### src/rtl/con_fsm_pkg.sv
// Shared constants and types for the lab-CPU control unit: opcodes, FSM states, RAM address mux codes.
// Latency: n/a (declarations only).
// Backpressure: n/a.
// Optional feature macro: CON_FSM_STEP_EN adds the WAIT state used for single-stepping.
package con_fsm_pkg;

    // Default geometry of the 8-bit lab CPU instruction word.
    localparam int DEF_OP_W   = 4;
    localparam int DEF_REG_AW = 2;
    localparam int DEF_IR_W   = 8;
    localparam int DEF_CNT_W  = 16;

    // Opcode map; 0xB..0xE are undefined and execute as NOP with the illegal flag.
    localparam logic [3:0] OPC_NOP  = 4'h0;
    localparam logic [3:0] OPC_MOVA = 4'h1;
    localparam logic [3:0] OPC_MOVB = 4'h2;
    localparam logic [3:0] OPC_MOVC = 4'h3;
    localparam logic [3:0] OPC_MOVI = 4'h4;
    localparam logic [3:0] OPC_ADD  = 4'h5;
    localparam logic [3:0] OPC_SUB  = 4'h6;
    localparam logic [3:0] OPC_JMP  = 4'h7;
    localparam logic [3:0] OPC_JG   = 4'h8;
    localparam logic [3:0] OPC_IN   = 4'h9;
    localparam logic [3:0] OPC_OUT  = 4'hA;
    localparam logic [3:0] OPC_HALT = 4'hF;

    // RAM address mux select.
    localparam logic [1:0] S_PC = 2'b00;
    localparam logic [1:0] S_SR = 2'b01;
    localparam logic [1:0] S_DR = 2'b10;

    typedef enum logic [2:0] {
        ST_IDLE  = 3'd0,
        ST_FETCH = 3'd1,
        ST_EXEC  = 3'd2,
        ST_IMM   = 3'd3,
        ST_MEM   = 3'd4,
        ST_HALT  = 3'd5
`ifdef CON_FSM_STEP_EN
        , ST_WAIT = 3'd6
`endif
    } state_e;

    typedef enum logic [3:0] {
        I_NOP, I_MOVA, I_MOVB, I_MOVC, I_MOVI, I_ADD, I_SUB,
        I_JMP, I_JG, I_IN, I_OUT, I_HALT, I_ILL
    } instr_e;

    // Instruction class as seen by the sequencer.
    typedef struct packed {
        instr_e instr;
        logic   to_imm;   // needs an immediate word fetched after EXEC
        logic   to_mem;   // needs a data RAM access after EXEC
        logic   illegal;  // undefined opcode
    } dec_t;

endpackage

### src/rtl/con_fsm_if.sv
// Bundle between the control unit and the datapath: inputs the FSM samples plus every strobe it drives.
// Latency: n/a (wires only).
// Backpressure: mem_ready is the only stall source; the controller holds its RAM strobes until it is seen.
// master: the control unit (drives strobes/status). slave: the datapath side (drives start/ir/g/mem_ready).
interface con_fsm_if
    import con_fsm_pkg::*;
#(
    parameter int OP_W   = DEF_OP_W,
    parameter int REG_AW = DEF_REG_AW,
    parameter int IR_W   = DEF_IR_W,
    parameter int CNT_W  = DEF_CNT_W
);
    logic              start;
    logic [IR_W-1:0]   ir;
    logic              g;
    logic              mem_ready;

    logic              ir_ld;
    logic              pc_in;
    logic              pc_ld;
    logic              ram_re;
    logic              ram_wr;
    logic              reg_we;
    logic              gf_en;
    logic              in_en;
    logic              out_en;
    logic              au_en;
    logic              mux_s;
    logic [REG_AW-1:0] reg_sr;
    logic [REG_AW-1:0] reg_dr;
    logic [1:0]        s;
    logic [OP_W-1:0]   au_ac;
    logic              halted;
    logic              illegal;
    logic [CNT_W-1:0]  instr_cnt;

    modport master (
        input  start, ir, g, mem_ready,
        output ir_ld, pc_in, pc_ld, ram_re, ram_wr, reg_we, gf_en, in_en, out_en,
               au_en, mux_s, reg_sr, reg_dr, s, au_ac, halted, illegal, instr_cnt
    );

    modport slave (
        output start, ir, g, mem_ready,
        input  ir_ld, pc_in, pc_ld, ram_re, ram_wr, reg_we, gf_en, in_en, out_en,
               au_en, mux_s, reg_sr, reg_dr, s, au_ac, halted, illegal, instr_cnt
    );
endinterface

### src/rtl/con_fsm_dec.sv
// Opcode -> instruction-class decode for the control unit.
// Latency: purely combinational, 0 cycles.
// Backpressure: none.
// Ports: op_i opcode field of IR; dec_o class (instr, to_imm, to_mem, illegal).
module con_dec
    import con_fsm_pkg::*;
#(
    parameter int OP_W = DEF_OP_W
) (
    input  logic [OP_W-1:0] op_i,
    output dec_t            dec_o
);

    always_comb begin
        dec_o.instr   = I_NOP;
        dec_o.to_imm  = 1'b0;
        dec_o.to_mem  = 1'b0;
        dec_o.illegal = 1'b0;
        case (op_i)
            OP_W'(OPC_NOP):  dec_o.instr = I_NOP;
            OP_W'(OPC_MOVA): dec_o.instr = I_MOVA;
            OP_W'(OPC_MOVB): begin dec_o.instr = I_MOVB; dec_o.to_mem = 1'b1; end
            OP_W'(OPC_MOVC): begin dec_o.instr = I_MOVC; dec_o.to_mem = 1'b1; end
            OP_W'(OPC_MOVI): begin dec_o.instr = I_MOVI; dec_o.to_imm = 1'b1; end
            OP_W'(OPC_ADD):  dec_o.instr = I_ADD;
            OP_W'(OPC_SUB):  dec_o.instr = I_SUB;
            OP_W'(OPC_JMP):  begin dec_o.instr = I_JMP;  dec_o.to_imm = 1'b1; end
            OP_W'(OPC_JG):   begin dec_o.instr = I_JG;   dec_o.to_imm = 1'b1; end
            OP_W'(OPC_IN):   dec_o.instr = I_IN;
            OP_W'(OPC_OUT):  dec_o.instr = I_OUT;
            OP_W'(OPC_HALT): dec_o.instr = I_HALT;
            default: begin
                // Undefined opcodes behave as NOP but are flagged.
                dec_o.instr   = I_ILL;
                dec_o.illegal = 1'b1;
            end
        endcase
    end

endmodule

### src/rtl/con_fsm.sv
// Multi-cycle control unit for the 8-bit lab CPU: fetch/decode/sequence, datapath strobes, retired-instruction count.
// Latency: 2 cycles per register instruction (FETCH, EXEC), 3 for immediate/memory ones, plus RAM stall cycles.
// Backpressure: FETCH/IMM/MEM hold their RAM strobes and state while mem_ready is low.
// Ports: clk, rst_n (async active-low), bus (con_fsm_if.master: start/ir/g/mem_ready in, strobes/status out).
// Build option CON_FSM_STEP_EN: adds input step; after each retire the FSM parks in WAIT until step=1.
module con_fsm
    import con_fsm_pkg::*;
#(
    parameter int OP_W   = DEF_OP_W,
    parameter int REG_AW = DEF_REG_AW,
    parameter int IR_W   = DEF_IR_W,
    parameter int CNT_W  = DEF_CNT_W
) (
    input  logic       clk,
    input  logic       rst_n,
`ifdef CON_FSM_STEP_EN
    input  logic       step,
`endif
    con_fsm_if.master  bus
);

    if (IR_W != OP_W + 2 * REG_AW) begin : g_bad_ir_w
        $error("con_fsm: IR_W must equal OP_W + 2*REG_AW");
    end

    // Where a retiring non-HALT instruction goes.
`ifdef CON_FSM_STEP_EN
    localparam state_e ST_NEXT = ST_WAIT;
`else
    localparam state_e ST_NEXT = ST_FETCH;
`endif

    logic [OP_W-1:0] op;
    dec_t            dec;

    state_e           state_q, state_d;
    logic             illegal_q, illegal_d;
    logic [CNT_W-1:0] cnt_q, cnt_d;

    logic       retire;
    logic       ir_ld, pc_in, pc_ld, ram_re, ram_wr, reg_we;
    logic       gf_en, in_en, out_en, au_en, mux_s, halted;
    logic [1:0] s;

    assign op = bus.ir[IR_W-1 -: OP_W];

    con_dec #(.OP_W(OP_W)) u_dec (
        .op_i  (op),
        .dec_o (dec)
    );

    always_ff @(posedge clk or negedge rst_n) begin
        if (!rst_n) begin
            state_q   <= ST_IDLE;
            illegal_q <= 1'b0;
            cnt_q     <= '0;
        end else begin
            state_q   <= state_d;
            illegal_q <= illegal_d;
            cnt_q     <= cnt_d;
        end
    end

    always_comb begin
        state_d   = state_q;
        illegal_d = illegal_q;
        retire    = 1'b0;
        ir_ld     = 1'b0;
        pc_in     = 1'b0;
        pc_ld     = 1'b0;
        ram_re    = 1'b0;
        ram_wr    = 1'b0;
        reg_we    = 1'b0;
        gf_en     = 1'b0;
        in_en     = 1'b0;
        out_en    = 1'b0;
        au_en     = 1'b0;
        mux_s     = 1'b0;
        halted    = 1'b0;
        s         = S_PC;

        case (state_q)
            ST_IDLE: begin
                if (bus.start) state_d = ST_FETCH;
            end

            ST_FETCH: begin
                ram_re = 1'b1;
                s      = S_PC;
                if (bus.mem_ready) begin
                    ir_ld   = 1'b1;
                    pc_in   = 1'b1;
                    state_d = ST_EXEC;
                end
            end

            ST_EXEC: begin
                case (dec.instr)
                    I_MOVA, I_ADD: begin
                        reg_we = 1'b1;
                        au_en  = 1'b1;
                        mux_s  = 1'b1;
                    end
                    I_SUB: begin
                        reg_we = 1'b1;
                        au_en  = 1'b1;
                        mux_s  = 1'b1;
                        gf_en  = 1'b1;
                    end
                    I_IN: begin
                        reg_we = 1'b1;
                        in_en  = 1'b1;
                        mux_s  = 1'b1;
                    end
                    I_OUT: begin
                        au_en  = 1'b1;
                        out_en = 1'b1;
                    end
                    default: ;
                endcase

                if (dec.illegal) illegal_d = 1'b1;

                if (dec.to_imm) begin
                    state_d = ST_IMM;
                end else if (dec.to_mem) begin
                    state_d = ST_MEM;
                end else begin
                    retire  = 1'b1;
                    state_d = (dec.instr == I_HALT) ? ST_HALT : ST_NEXT;
                end
            end

            ST_IMM: begin
                ram_re = 1'b1;
                s      = S_PC;
                if (bus.mem_ready) begin
                    // PC steps past the immediate exactly once, on the completing cycle;
                    // a concurrent pc_ld overrides it in the datapath (jump taken).
                    pc_in = 1'b1;
                    case (dec.instr)
                        I_MOVI: begin
                            reg_we = 1'b1;
                            mux_s  = 1'b1;
                        end
                        I_JMP:   pc_ld = 1'b1;
                        I_JG:    pc_ld = bus.g;
                        default: ;
                    endcase
                    retire  = 1'b1;
                    state_d = ST_NEXT;
                end
            end

            ST_MEM: begin
                if (dec.instr == I_MOVB) begin
                    ram_wr = 1'b1;
                    s      = S_DR;
                end else begin
                    ram_re = 1'b1;
                    s      = S_SR;
                    reg_we = bus.mem_ready;
                end
                if (bus.mem_ready) begin
                    retire  = 1'b1;
                    state_d = ST_NEXT;
                end
            end

            ST_HALT: begin
                halted = 1'b1;
            end

`ifdef CON_FSM_STEP_EN
            ST_WAIT: begin
                if (step) state_d = ST_FETCH;
            end
`endif

            default: state_d = ST_IDLE;
        endcase
    end

    assign cnt_d = retire ? cnt_q + CNT_W'(1) : cnt_q;

    assign bus.ir_ld     = ir_ld;
    assign bus.pc_in     = pc_in;
    assign bus.pc_ld     = pc_ld;
    assign bus.ram_re    = ram_re;
    assign bus.ram_wr    = ram_wr;
    assign bus.reg_we    = reg_we;
    assign bus.gf_en     = gf_en;
    assign bus.in_en     = in_en;
    assign bus.out_en    = out_en;
    assign bus.au_en     = au_en;
    assign bus.mux_s     = mux_s;
    assign bus.s         = s;
    assign bus.halted    = halted;
    assign bus.illegal   = illegal_q;
    assign bus.instr_cnt = cnt_q;
    // Register addresses and ALU function come straight from the IR fields.
    assign bus.reg_sr    = bus.ir[REG_AW-1:0];
    assign bus.reg_dr    = bus.ir[2*REG_AW-1:REG_AW];
    assign bus.au_ac     = op;

endmodule

### src/flat_wrapper.sv
// flat-port wrapper written by rule: the top's interface ports become plain ports
module con_fsm_flat import con_fsm_pkg::*;
#(
    parameter int OP_W   = DEF_OP_W,
    parameter int REG_AW = DEF_REG_AW,
    parameter int IR_W   = DEF_IR_W,
    parameter int CNT_W  = DEF_CNT_W
)
  (clk, rst_n, bus_start, bus_ir, bus_g, bus_mem_ready, bus_ir_ld, bus_pc_in, bus_pc_ld, bus_ram_re, bus_ram_wr, bus_reg_we, bus_gf_en, bus_in_en, bus_out_en, bus_au_en, bus_mux_s, bus_reg_sr, bus_reg_dr, bus_s, bus_au_ac, bus_halted, bus_illegal, bus_instr_cnt);
  con_fsm_if #(.OP_W(OP_W), .REG_AW(REG_AW), .IR_W(IR_W), .CNT_W(CNT_W)) bus_i ();
  input  logic clk;
  input  logic rst_n;
  input wire logic [$bits(bus_i.start)-1:0] bus_start;
  input wire logic [$bits(bus_i.ir)-1:0] bus_ir;
  input wire logic [$bits(bus_i.g)-1:0] bus_g;
  input wire logic [$bits(bus_i.mem_ready)-1:0] bus_mem_ready;
  output wire logic [$bits(bus_i.ir_ld)-1:0] bus_ir_ld;
  output wire logic [$bits(bus_i.pc_in)-1:0] bus_pc_in;
  output wire logic [$bits(bus_i.pc_ld)-1:0] bus_pc_ld;
  output wire logic [$bits(bus_i.ram_re)-1:0] bus_ram_re;
  output wire logic [$bits(bus_i.ram_wr)-1:0] bus_ram_wr;
  output wire logic [$bits(bus_i.reg_we)-1:0] bus_reg_we;
  output wire logic [$bits(bus_i.gf_en)-1:0] bus_gf_en;
  output wire logic [$bits(bus_i.in_en)-1:0] bus_in_en;
  output wire logic [$bits(bus_i.out_en)-1:0] bus_out_en;
  output wire logic [$bits(bus_i.au_en)-1:0] bus_au_en;
  output wire logic [$bits(bus_i.mux_s)-1:0] bus_mux_s;
  output wire logic [$bits(bus_i.reg_sr)-1:0] bus_reg_sr;
  output wire logic [$bits(bus_i.reg_dr)-1:0] bus_reg_dr;
  output wire logic [$bits(bus_i.s)-1:0] bus_s;
  output wire logic [$bits(bus_i.au_ac)-1:0] bus_au_ac;
  output wire logic [$bits(bus_i.halted)-1:0] bus_halted;
  output wire logic [$bits(bus_i.illegal)-1:0] bus_illegal;
  output wire logic [$bits(bus_i.instr_cnt)-1:0] bus_instr_cnt;
  assign bus_i.start = bus_start;
  assign bus_i.ir = bus_ir;
  assign bus_i.g = bus_g;
  assign bus_i.mem_ready = bus_mem_ready;
  assign bus_ir_ld = bus_i.ir_ld;
  assign bus_pc_in = bus_i.pc_in;
  assign bus_pc_ld = bus_i.pc_ld;
  assign bus_ram_re = bus_i.ram_re;
  assign bus_ram_wr = bus_i.ram_wr;
  assign bus_reg_we = bus_i.reg_we;
  assign bus_gf_en = bus_i.gf_en;
  assign bus_in_en = bus_i.in_en;
  assign bus_out_en = bus_i.out_en;
  assign bus_au_en = bus_i.au_en;
  assign bus_mux_s = bus_i.mux_s;
  assign bus_reg_sr = bus_i.reg_sr;
  assign bus_reg_dr = bus_i.reg_dr;
  assign bus_s = bus_i.s;
  assign bus_au_ac = bus_i.au_ac;
  assign bus_halted = bus_i.halted;
  assign bus_illegal = bus_i.illegal;
  assign bus_instr_cnt = bus_i.instr_cnt;
  con_fsm #(.OP_W(OP_W), .REG_AW(REG_AW), .IR_W(IR_W), .CNT_W(CNT_W)) u_core (.clk(clk), .rst_n(rst_n), .bus(bus_i));
endmodule
### config.mk
export PLATFORM = ihp-sg13g2
export DESIGN_NAME = con_fsm_flat
export DESIGN_NICKNAME = d
export VERILOG_FILES = /design/src/rtl/con_fsm_pkg.sv /design/src/rtl/con_fsm_if.sv /design/src/rtl/con_fsm_dec.sv /design/src/rtl/con_fsm.sv /design/src/flat_wrapper.sv
export SDC_FILE = /design/constraint.sdc
export NUM_CORES = 1
export LEC_CHECK = 0
export ABC_AREA = 1
export BUFFER_PORTS_ARGS = -buffer_cell sg13g2_buf_2
export CORE_UTILIZATION = 40
export CTS_BUF_LIST = sg13g2_buf_16
export DETAILED_ROUTE_END_ITERATION = 8
export PLACE_DENSITY = 0.67
export RECOVER_POWER = 25
export REMOVE_ABC_BUFFERS = 1
export SLEW_MARGIN = 0
export SYNTH_ARGS = -nofsm -noshare
export SYNTH_HDL_FRONTEND = slang
export SYNTH_SLANG_ARGS = --single-unit
### constraint.sdc
create_clock -name clk -period 1.9 [get_ports clk]
set_clock_uncertainty 0.15 [all_clocks]
set_input_delay 0.38 -clock clk [delete_from_list [all_inputs] [get_ports clk]]
set_output_delay 0.38 -clock clk [all_outputs]
set_load 0.05 [all_outputs]
# After elaboration in Yosys (flattened, before gate mapping)

Cells that the tools add are included.

Flip-flop bits (word level): 20
Latch bits: 0
Memory bits (writable): 0
ROM bits: 0
Input port bits: 13
Word-level logic and storage cells: 86
Memories kept: 0

Add/subtract/negate cells: 1
$mul: 0
Div/mod/pow operators: 0
Order comparisons: 0
Equality and inequality tests: 29
Shifts and indexed selects: 0
Multiplexer cells: 40
Bitwise logic cells: 2
Reductions and logical operators: 11

Operator list:

| kind                  | count |
|---|---|
| $pmux 4 s12           | 1 |
| $eq 4x3->1 const B    | 8 |
| $eq 4x4->1 const B    | 8 |
| $mux 1                | 25 |
| $mux 3                | 6 |
| $add 16x1->16 const B | 1 |
| $pmux 3 s5            | 1 |
| $eq 4x2->1 const B    | 3 |
| $reduce_or 12->1      | 1 |
| $eq 4x1->1 const B    | 2 |
| $pmux 1 s2            | 4 |
| $reduce_or 4->1       | 2 |
| $eq 3x2->1 const B    | 2 |
| $eq 3x3->1 const B    | 2 |
| $reduce_or 2->1       | 3 |
| $logic_not 4->1       | 1 |
| $mux 2                | 2 |
| $ne 2x2->1 const B    | 2 |
| $reduce_and 4->1      | 1 |
| $eq 3x1->1 const B    | 1 |
| $logic_not 3->1       | 1 |
| $pmux 1 s3            | 1 |
| $reduce_or 3->1       | 1 |
| $ne 2x1->1 const B    | 1 |
| other kinds (2)       | 3 |

# Depth between registers and ports, before layout

Gate-level depths: netlist (run 1).

Depth in word-level cells: 7
Gate-level depth with buffers: 11
Gate-level depth less buffers: 11

# Modules after synthesis

Synthesis (run 1) repeated with hierarchy kept, for this count alone.

Cells, all modules: 188
Area total of the unflattened synthesis: 2385.9 um^2

By module, submodules not included:

| module  | instances | cells an instance | area each (um^2) |
|---|---|---|---|
| con_fsm | 1         | 167               | 2217.2 |
| con_dec | 1         | 21                | 168.7 |

# Worst setup path before layout (run 1)

No wires, ideal clock.

Path kind: input to output
Start point: in bus_ir[5]
End point: out bus_reg_we
Data arrival time: 1500 ps
Slack: -130 ps
Stages on the path: 7
Buffers on the path: 0
Path through: inv_1 > nor3_1 > inv_1 > nor2_1 > a21oi_1 > nand2_1 > a21o_1

Longest elaborated chain between the ends: 6

RTL lines:

| item                                                              | RTL line                      | text |
|---|---|---|
| start: declaration                                                | flat_wrapper.sv:14            | `input wire logic [$bits(bus_i.ir)-1:0] bus_ir;` |
| $eq 4x4->1, or another cell as far along                          | con_fsm_dec.sv:19             | `case (op_i)` |
| $pmux 4 s12 *                                                     | con_fsm_dec.sv:19             |  |
| $eq 4x1->1, or another cell as far along                          | con_fsm.sv:98                 | `case (dec.instr)` |
| $reduce_or 4->1 (no source line) / $mux 1 (equally long branches) | n/a                           |  |
| $mux 1 (on tied branches)                                         | con_fsm.sv:98, con_fsm.sv:137 |  |
| $pmux 1 s3 *                                                      | con_fsm.sv:82                 | `case (state_q)` |
| end: declaration                                                  | flat_wrapper.sv:22            | `output wire logic [$bits(bus_i.reg_we)-1:0] bus_reg_we;` |

Mark *: on every way between the ends. The rest lies on a longest branch, timed or not.

# Final worst setup path (run 1)

Ends and elaborated chain as after synthesis.

==> flow_metrics.tcl, run 1 <==
set metrics [dict create \
    status "completed" \
    hold_viol 0 \
    gp_congestion 0.476 \
    track_usage 0.0521 \
    initial_core_util 0.428 \
    r2r_start "u_core.state_q[0]" \
    coreArea_sq_um 4900 \
    cts_buffers 5 \
    drc 0 \
    dp.cells 186 \
    p_int_mw 1.24 \
    yosys.area.top_type_share 0.467 \
    worst-r2r-cell-count 9 \
    p_seq_frac 0.431 \
    crit_family "simple AND/OR/NAND/NOR gates" \
    fp.dieArea_sq_um 11500 \
    rows 18 \
    overflow 0 \
    vias_per_cell 5.40 \
    portBuffers 43 \
    setup_tns_ns 0 \
    clkPwrFrac 0.290 \
    path_clk_slew_ns 0.02 \
    max_stage_delay_ns 0.22 \
    combPwrFrac 0.279 \
    startpoint_type "input pin" \
    fin_nets 206 \
    finalNonFillerCells 191 \
    switchingPower_mw 0.531 \
    hp-start "u_core.bus.illegal" \
    leakage_nw 155 \
    area_delta_synth_final_pct 26.9 \
    tightest_slew_ns 0.252 \
    ant_nets 0 \
    startpoint "bus_ir[5]" \
    hold_buffers 0 \
    reg2reg_slack_ns 0.48 \
    hold_end "u_core.bus.illegal" \
    worst-setup-path-type "in -> out" \
    wl_um 4040 \
    power.density_nw_per_um2 664 \
    finalCriticalPeriod_ns 1.74 \
    cap_violations 0 \
    grt_max_degree 9 \
    total_power_mw 1.77 \
    n_fill_cell 295 \
    clock_latency_ns 0.13 \
    cp.arrival_ns 1.21 \
    dp.final_hpwl_um 3360 \
    n_tap_cell 0 \
    hold_slack_ns 0.133 \
    finalCritPeriodShare 0.913 \
    ctsResizeCount 0 \
    hold_path_depth 1 \
    fmax_mhz 576 \
    switching_share 0.301 \
    synth_area_leaders "dfrbpq_1, nor2_1, nand2_1" \
    detail_route.iter0.violations 31 \
    cp_max_fo 4 \
    routedLengthmetal2_um 2480 \
    post_cts.repair.setup_buffers 0 \
    grt_pass1_wl_um 6510 \
    wl_per_cell_um 21.1 \
    syn_avg_cell_area_sq_um 14.0 \
    htree_levels 2 \
    yosys.cell_types.count 25 \
    cp_cell_sequence "buf_2, inv_1, nor3_1, nand2_1, nand2_1, inv_1, a21o_1, buf_2" \
    die-width_um 107 \
    hold_class "reg -> reg" \
    antenna_found_initial 0 \
    grt_pass1_vias 1066 \
    timing.rr.end "u_core.bus.instr_cnt[11]" \
    wl_metal4_um 39 \
    fp.dieH_um 107 \
    drv_fanout 0 \
    dr.pass1.iters 4 \
    regArea_sq_um 980 \
    cts_num_sinks 20 \
    maxSlewHeadroom 0.900 \
    synth_commonest_cells "dfrbpq_1, inv_1, nor2_1, nand2_1, nand3_1" \
    synth_area_sq_um 2100 \
    final-max-slew-violation-count 0 \
    syn_inst 150 \
    yosysWarnings 1 \
    path_buf_inv 4 \
    synth_area_leader_cell "dfrbpq_1" \
    clockBufferDepth 2 \
    ir_drop_uv 4120 \
    wl_metal3_um 1510 \
    drive_gt1_frac 0.309 \
    yosysSeqAreaShare 0.467 \
    rsz0062_at_grt "no" \
    cts_root_buf "buf_16" \
    slowest_stage "nor3_1" \
    ios 52 \
    endpoint_kind "output port" \
    ys.flop_type "dfrbpq_1" \
    multi_input_area_sq_um 925 \
    setup_viol 0 \
    cts_tree "done" \
    synth_seq_cells 20 \
    required_ns 1.37 \
    vias 1031 \
    diodes 0 \
]
metrics by stage:
step	worst slack, ns	utilization	cell area [sq um]
finish	0.165	0.543	2660
global route	0.0792	0.543	2660
CTS	0.163	0.544	2660
detailed placement	0.170	0.497	2440
global placement	0.227	0.497	2440
floorplan	-0.130	-	2030
logic make-up (layout without fill, tap and decap cells):
family,count (synthesis),count (layout),synth area share
AND/OR/NAND/NOR,76,76,0.315
buffers and inverters,31,72,0.0917
flip-flops,20,20,0.467
AO/OA/AOI/OAI,14,14,0.0640
XOR/XNOR,9,9,0.0623
metal layers:
metal / part of all wire / up-vias / track usage
Metal5: 0 / - / 0
Metal4: 0.0097 / 0 / 0
Metal3: 0.37 / 8 / 0.0678
Metal2: 0.61 / 449 / 0.151
Metal1: - / 574 / -
cell type report:
type                       instances  share of cell area
clock buffer                       5              0.0852
sequential                        20               0.368
timing repair buffer              45               0.151
multi-input combinational         99               0.348
inverter                          22              0.0477
power by group through the flow:
stage,logic (mW),clock network (mW),registers (mW)
floorplan,0.236,0,0.871
finish,0.493,0.513,0.761
global route,0.537,0.539,0.772
detailed placement,0.495,0,0.765
global placement,0.490,0,0.763
CTS,0.497,0.522,0.762
sequential cells by signal, summed over array words and instances (netlist names):
register	cells
u_core.bus.instr_cnt	16
u_core.state_q	3
u_core.bus.illegal	1
how the worst max path moves through the flow:
stage,endpoint,slack (ns),cells past startpoint
floorplan,bus_reg_we,-0.13,7
global placement,bus_reg_we,0.23,8
detailed placement,bus_reg_we,0.17,8
CTS,bus_reg_we,0.16,8
global route,bus_reg_we,0.08,8
finish,bus_reg_we,0.16,8
placed cells by master (no fill, tap or decap), types with 2 or more instances in the layout:
| master | n |
|---|---|
| a21oi_1 | 4 |
| a22oi_1 | 2 |
| and2_1 | 2 |
| buf_1 | 3 |
| buf_16 | 5 |
| buf_2 | 42 |
| dfrbpq_1 | 20 |
| inv_1 | 20 |
| nand2_1 | 16 |
| nand2_2 | 4 |
| nand2b_1 | 3 |
| nand3_1 | 12 |
| nand4_1 | 2 |
| nor2_1 | 20 |
| nor2_2 | 3 |
| nor2b_1 | 3 |
| nor3_1 | 6 |
| nor3_2 | 2 |
| o21ai_1 | 7 |
| xnor2_1 | 5 |
| xor2_1 | 4 |
(Power assumes the default switching activity.)
==> run 2, diff against run 1 <==
--- a/config.mk
+++ b/config.mk
@@ -5,12 +5,11 @@
 export SDC_FILE = /design/constraint.sdc
 export NUM_CORES = 1
 export LEC_CHECK = 0
-export ABC_AREA = 1
 export BUFFER_PORTS_ARGS = -buffer_cell sg13g2_buf_2
 export CORE_UTILIZATION = 40
 export CTS_BUF_LIST = sg13g2_buf_16
 export DETAILED_ROUTE_END_ITERATION = 8
-export PLACE_DENSITY = 0.67
+export PLACE_DENSITY = 0.66
 export RECOVER_POWER = 25
 export REMOVE_ABC_BUFFERS = 1
 export SLEW_MARGIN = 0
==> flow_metrics.tcl, run 2 <==
set metrics [dict create \
    track_usage 0.0530 \
    max_stage_delay_ns 0.26 \
    fp.dieArea_sq_um 12700 \
    finalCritPeriodShare 0.922 \
    die-width_um 113 \
    cts_num_sinks 20 \
    switchingPower_mw 0.547 \
    endpoint_kind "output port" \
    tightest_slew_ns 0.415 \
    synth_area_leader_cell "dfrbpq_1" \
    wl_per_cell_um 23.7 \
    fmax_mhz 571 \
    cts_tree "done" \
    clockBufferDepth 2 \
    drc 0 \
    drv_fanout 0 \
    p_seq_frac 0.426 \
    htree_levels 2 \
    cts_root_buf "buf_16" \
    final_common_cell "buf_2" \
    fp.dieH_um 113 \
    ir_drop_uv 4580 \
    path_clk_slew_ns 0.02 \
    clkPwrFrac 0.286 \
    clock_latency_ns 0.13 \
    final-max-slew-violation-count 0 \
    dr.pass1.iters 4 \
    antenna_found_initial 0 \
    final_area_sq_um 2910 \
    power.density_nw_per_um2 614 \
    rows 20 \
    detail_route.iter0.violations 95 \
    largest_reg_flops 16 \
    cp_cell_sequence "nor2b_2, nor2b_2, a22oi_1, o21ai_1, a21o_1, buf_2" \
    yosys.cell_count.top_type "dfrbpq_1" \
    area_delta_synth_final_pct 20.7 \
    setup_tns_ns 0 \
    synth_seq_cells 20 \
    hold_viol 0 \
    overflow 0 \
    finalCriticalPeriod_ns 1.75 \
    required_ns 1.37 \
    synth_area_sq_um 2410 \
    ctsResizeCount 0 \
    drive_gt1_frac 0.305 \
    status "completed" \
    diodes 0 \
    n_fill_cell 345 \
    grt_pass1_vias 1167 \
    ios 52 \
    ys.flop_type "dfrbpq_1" \
    regArea_sq_um 980 \
    wl_metal3_um 1960 \
    post_cts.repair.setup_buffers 0 \
    total_power_mw 1.79 \
    switching_share 0.306 \
    grt_pass1_wl_um 7440 \
    yosysSeqAreaShare 0.406 \
    routedLengthmetal2_um 2660 \
    cp.arrival_ns 1.22 \
    fin_nets 212 \
    portBuffers 43 \
    final_cell_mix "buf_2, dfrbpq_1, xor2_1" \
    cts_buffers 5 \
    synth_commonest_cells "dfrbpq_1, xor2_1, nand3_1" \
    yosys.area.top_type_share 0.406 \
    syn_inst 153 \
    gp_congestion 0.507 \
    combPwrFrac 0.289 \
    slowest_stage "dfrbpq_1" \
    leakage_nw 201 \
    rsz0062_at_grt "no" \
    synth_area_leaders "dfrbpq_1, xor2_1, a21oi_2" \
    cap_violations 0 \
    coreArea_sq_um 5840 \
    dp.final_hpwl_um 3680 \
    yosys.cell_types.count 29 \
    maxSlewHeadroom 0.834 \
    initial_core_util 0.413 \
    hold_class "reg -> reg" \
    setup_viol 0 \
    startpoint_type "flip-flop" \
    vias_per_cell 5.92 \
    ant_nets 0 \
    n_tap_cell 0 \
    wl_metal4_um 41 \
    hold_buffers 0 \
    cp_max_fo 8 \
    vias 1166 \
    dpl-instance-area_sq_um 2690 \
    grt_max_degree 9 \
    critPathMostFrequentCell "nor2b_2" \
    wl_um 4660 \
    yosysWarnings 1 \
    syn_avg_cell_area_sq_um 15.8 \
    worst-setup-path-type "reg -> out" \
    multi_input_area_sq_um 1200 \
    p_int_mw 1.24 \
]
run 2: kinds of logic (layout without fill, tap and decap cells):
group / count (synthesis) / after routing / synth area share
xor gates and xnor gates: 18 / 18 / 0.108
buffers and inverters: 21 / 65 / 0.0970
AOI/OAI and AO/OA: 26 / 26 / 0.123
and+or+nand+nor: 68 / 68 / 0.265
DFF: 20 / 20 / 0.406
run 2: routing by layer:
| metal | track usage | vias up | part of all wire |
|---|---|---|---|
| Metal3 | 0.0748 | 13 | 0.42 |
| Metal4 | 0 | 0 | 0.0088 |
| Metal2 | 0.146 | 535 | 0.57 |
| Metal1 | - | 618 | - |
| Metal5 | 0 | - | 0 |
run 2: worst max-delay path: cells and delay by family (launching register included):
family,cells,cell delay (ns)
compound gates,3,0.33
buf+inv,1,0.14
flops,1,0.26
simple gates,2,0.36
run 2: worst paths after layout:
path                                          from                       to  slack (ns)  cells past startpoint
worst max-delay path             u_core.state_q[1]               bus_reg_we        0.15                      6
worst min-delay path            u_core.bus.illegal       u_core.bus.illegal        0.13                      1
worst max register to register   u_core.state_q[1]  u_core.bus.instr_cnt[3]        0.32                      6
worst min register to register  u_core.bus.illegal       u_core.bus.illegal        0.13                      1
max in group asynchronous                    rst_n  u_core.bus.instr_cnt[8]        0.88                      2
min in group asynchronous                    rst_n  u_core.bus.instr_cnt[4]        0.42                      1
run 2: cell type report:
type                       count  share of cell area
clock buffer                   5              0.0779
inverter                       5             0.00935
multi-input combinational    112               0.412
sequential                    20               0.336
timing repair buffer          55               0.164
run 2: per-stage QoR:
stage	util	std cells	worst slack (ns)	hold slack [ns]
after CTS	0.499	197	0.142	0.133
after global placement	0.460	192	0.247	0.121
after detailed placement	0.460	192	0.208	0.132
after floorplan	-	137	0.0132	0.154
final	0.498	197	0.149	0.127
after global routing	0.498	197	0.0215	0.149
run 2: power groups by stage:
stage,combinational [mW],sequential [mW],clock [mW]
floorplan,0.246,0.853,0
global placement,0.511,0.760,0
detailed placement,0.519,0.763,0
CTS,0.521,0.761,0.518
global route,0.557,0.776,0.538
finish,0.516,0.761,0.511
==> run 3, diff against run 2 <==
--- a/config.mk
+++ b/config.mk
@@ -6,10 +6,13 @@
 export NUM_CORES = 1
 export LEC_CHECK = 0
 export BUFFER_PORTS_ARGS = -buffer_cell sg13g2_buf_2
+export CELL_PAD_IN_SITES_DETAIL_PLACEMENT = 1
+export CELL_PAD_IN_SITES_GLOBAL_PLACEMENT = 1
+export CORE_MARGIN = 20
 export CORE_UTILIZATION = 40
 export CTS_BUF_LIST = sg13g2_buf_16
 export DETAILED_ROUTE_END_ITERATION = 8
-export PLACE_DENSITY = 0.66
+export PLACE_DENSITY_LB_ADDON = 0.1
 export RECOVER_POWER = 25
 export REMOVE_ABC_BUFFERS = 1
 export SLEW_MARGIN = 0
==> flow_metrics.tcl, run 3 (same netlist as run 2, synthesis figures left out) <==
set metrics [dict create \
    status "completed" \
    setup_tns_ns 0 \
    grt_pass1_vias 1301 \
    wl_um 5180 \
    n_tap_cell 0 \
    fp.dieArea_sq_um 13800 \
    hold_class "reg -> reg" \
    critPathMostFrequentCell "nor2b_2" \
    hold_buffers 0 \
    fp.dieH_um 118 \
    gp_congestion 0.547 \
    cap_violations 0 \
    drv_fanout 0 \
    rows 19 \
    setup_viol 0 \
    track_usage 0.0525 \
    dp.cells 191 \
    endpoint_kind "output port" \
    power.density_nw_per_um2 616 \
    switching_share 0.308 \
    final-max-slew-violation-count 0 \
    grt_max_degree 9 \
    ios 52 \
    finalCritPeriodShare 0.916 \
    cts_root_buf "buf_16" \
    drive_gt1_frac 0.296 \
    switchingPower_mw 0.550 \
    p_int_mw 1.24 \
    cts_tree "done" \
    largest_reg_flops 16 \
    overflow 0 \
    worst-setup-path-type "reg -> out" \
    initial_core_util 0.435 \
    required_ns 1.37 \
    cts_num_sinks 20 \
    ctsResizeCount 0 \
    detail_route.iter0.violations 33 \
    hold_viol 0 \
    wl_per_cell_um 26.4 \
    cp_cell_sequence "nor2b_2, nor2b_2, a22oi_1, o21ai_1, a21o_1, buf_2" \
    final_cell_mix "buf_2, dfrbpq_1, xor2_1" \
    combPwrFrac 0.291 \
    maxSlewHeadroom 0.829 \
    cp_max_fo 8 \
    area_delta_synth_final_pct 20.2 \
    n_fill_cell 401 \
    leakage_nw 165 \
    finalCriticalPeriod_ns 1.74 \
    coreArea_sq_um 5550 \
    rsz0062_at_grt "no" \
    finalNonFillerCells 196 \
    fmax_mhz 575 \
    final_common_cell "buf_2" \
    startpoint_type "flip-flop" \
    slowest_stage "dfrbpq_1" \
    path_clk_slew_ns 0.02 \
    cts_buffers 5 \
    diodes 0 \
    grt_pass1_wl_um 8070 \
    dp.final_hpwl_um 4180 \
    max_stage_delay_ns 0.25 \
    antenna_found_initial 0 \
    vias 1153 \
    clockBufferDepth 2 \
    htree_levels 2 \
    clock_latency_ns 0.13 \
    ant_nets 0 \
    vias_per_cell 5.88 \
    post_cts.repair.setup_buffers 0 \
    p_seq_frac 0.422 \
    clkPwrFrac 0.287 \
    portBuffers 43 \
    cp.arrival_ns 1.21 \
    fin_nets 211 \
    drc 0 \
    ir_drop_uv 5000 \
    die-width_um 118 \
    dr.pass1.iters 4 \
    tightest_slew_ns 0.429 \
]
[run 3: cell type report]
type	count	area (sq um)	share of cell area
multi-input cells	112	1200	0.413
repair buffers	54	468	0.161
inverters	5	27.2	0.00938
flip-flops and latches	20	980	0.338
clock buffers	5	227	0.0782
[run 3: per-layer routing]
| layer | track usage | wire (um) | part of all wire |
|---|---|---|---|
| Metal5 | 0 | 0 | 0 |
| Metal4 | 0 | 12 | 0.0023 |
| Metal3 | 0.0884 | 2410 | 0.47 |
| Metal2 | 0.126 | 2750 | 0.53 |
[run 3: worst paths after layout]
check / from / to / slack (ns) / depth (start not counted)
max: u_core.state_q[1] / bus_reg_we / 0.16 / 6
min: u_core.bus.instr_cnt[15] / u_core.bus.instr_cnt[15] / 0.12 / 1
max reg2reg: u_core.state_q[1] / u_core.bus.instr_cnt[9] / 0.30 / 6
min reg2reg: u_core.bus.instr_cnt[15] / u_core.bus.instr_cnt[15] / 0.12 / 1
max in group asynchronous: rst_n / u_core.bus.instr_cnt[8] / 0.86 / 2
min in group asynchronous: rst_n / u_core.state_q[1] / 0.47 / 1
[run 3: power by group through the flow]
stage                     Combinational [mW]  Clock [mW]  Sequential, mW
after global routing                   0.562       0.536           0.766
after global placement                 0.518           0           0.755
after detailed placement               0.529           0           0.760
final                                  0.520       0.512           0.755
after CTS                              0.530       0.520           0.757
after floorplan                        0.246           0           0.853
[run 3: worst max-delay path: cells and delay by family, from the launching register on]
kind / cells / cell delay (ns)
AND/OR/NAND/NOR: 2 / 0.36
AO/OA/AOI/OAI: 3 / 0.32
flip-flops: 1 / 0.25
buffers and inverters: 1 / 0.14
[run 3: stage by stage]
stage	utilization	worst slack (ns)	power [mW]	cell area, sq um	hold slack (ns)
final	0.523	0.160	1.79	2900	0.124
after global routing	0.523	0.0775	1.86	2900	0.141
after CTS	0.523	0.142	1.81	2900	0.129
after detailed placement	0.482	0.227	1.29	2680	0.122
after global placement	0.482	0.257	1.27	2680	0.124
after floorplan	-	0.0132	1.10	2210	0.154
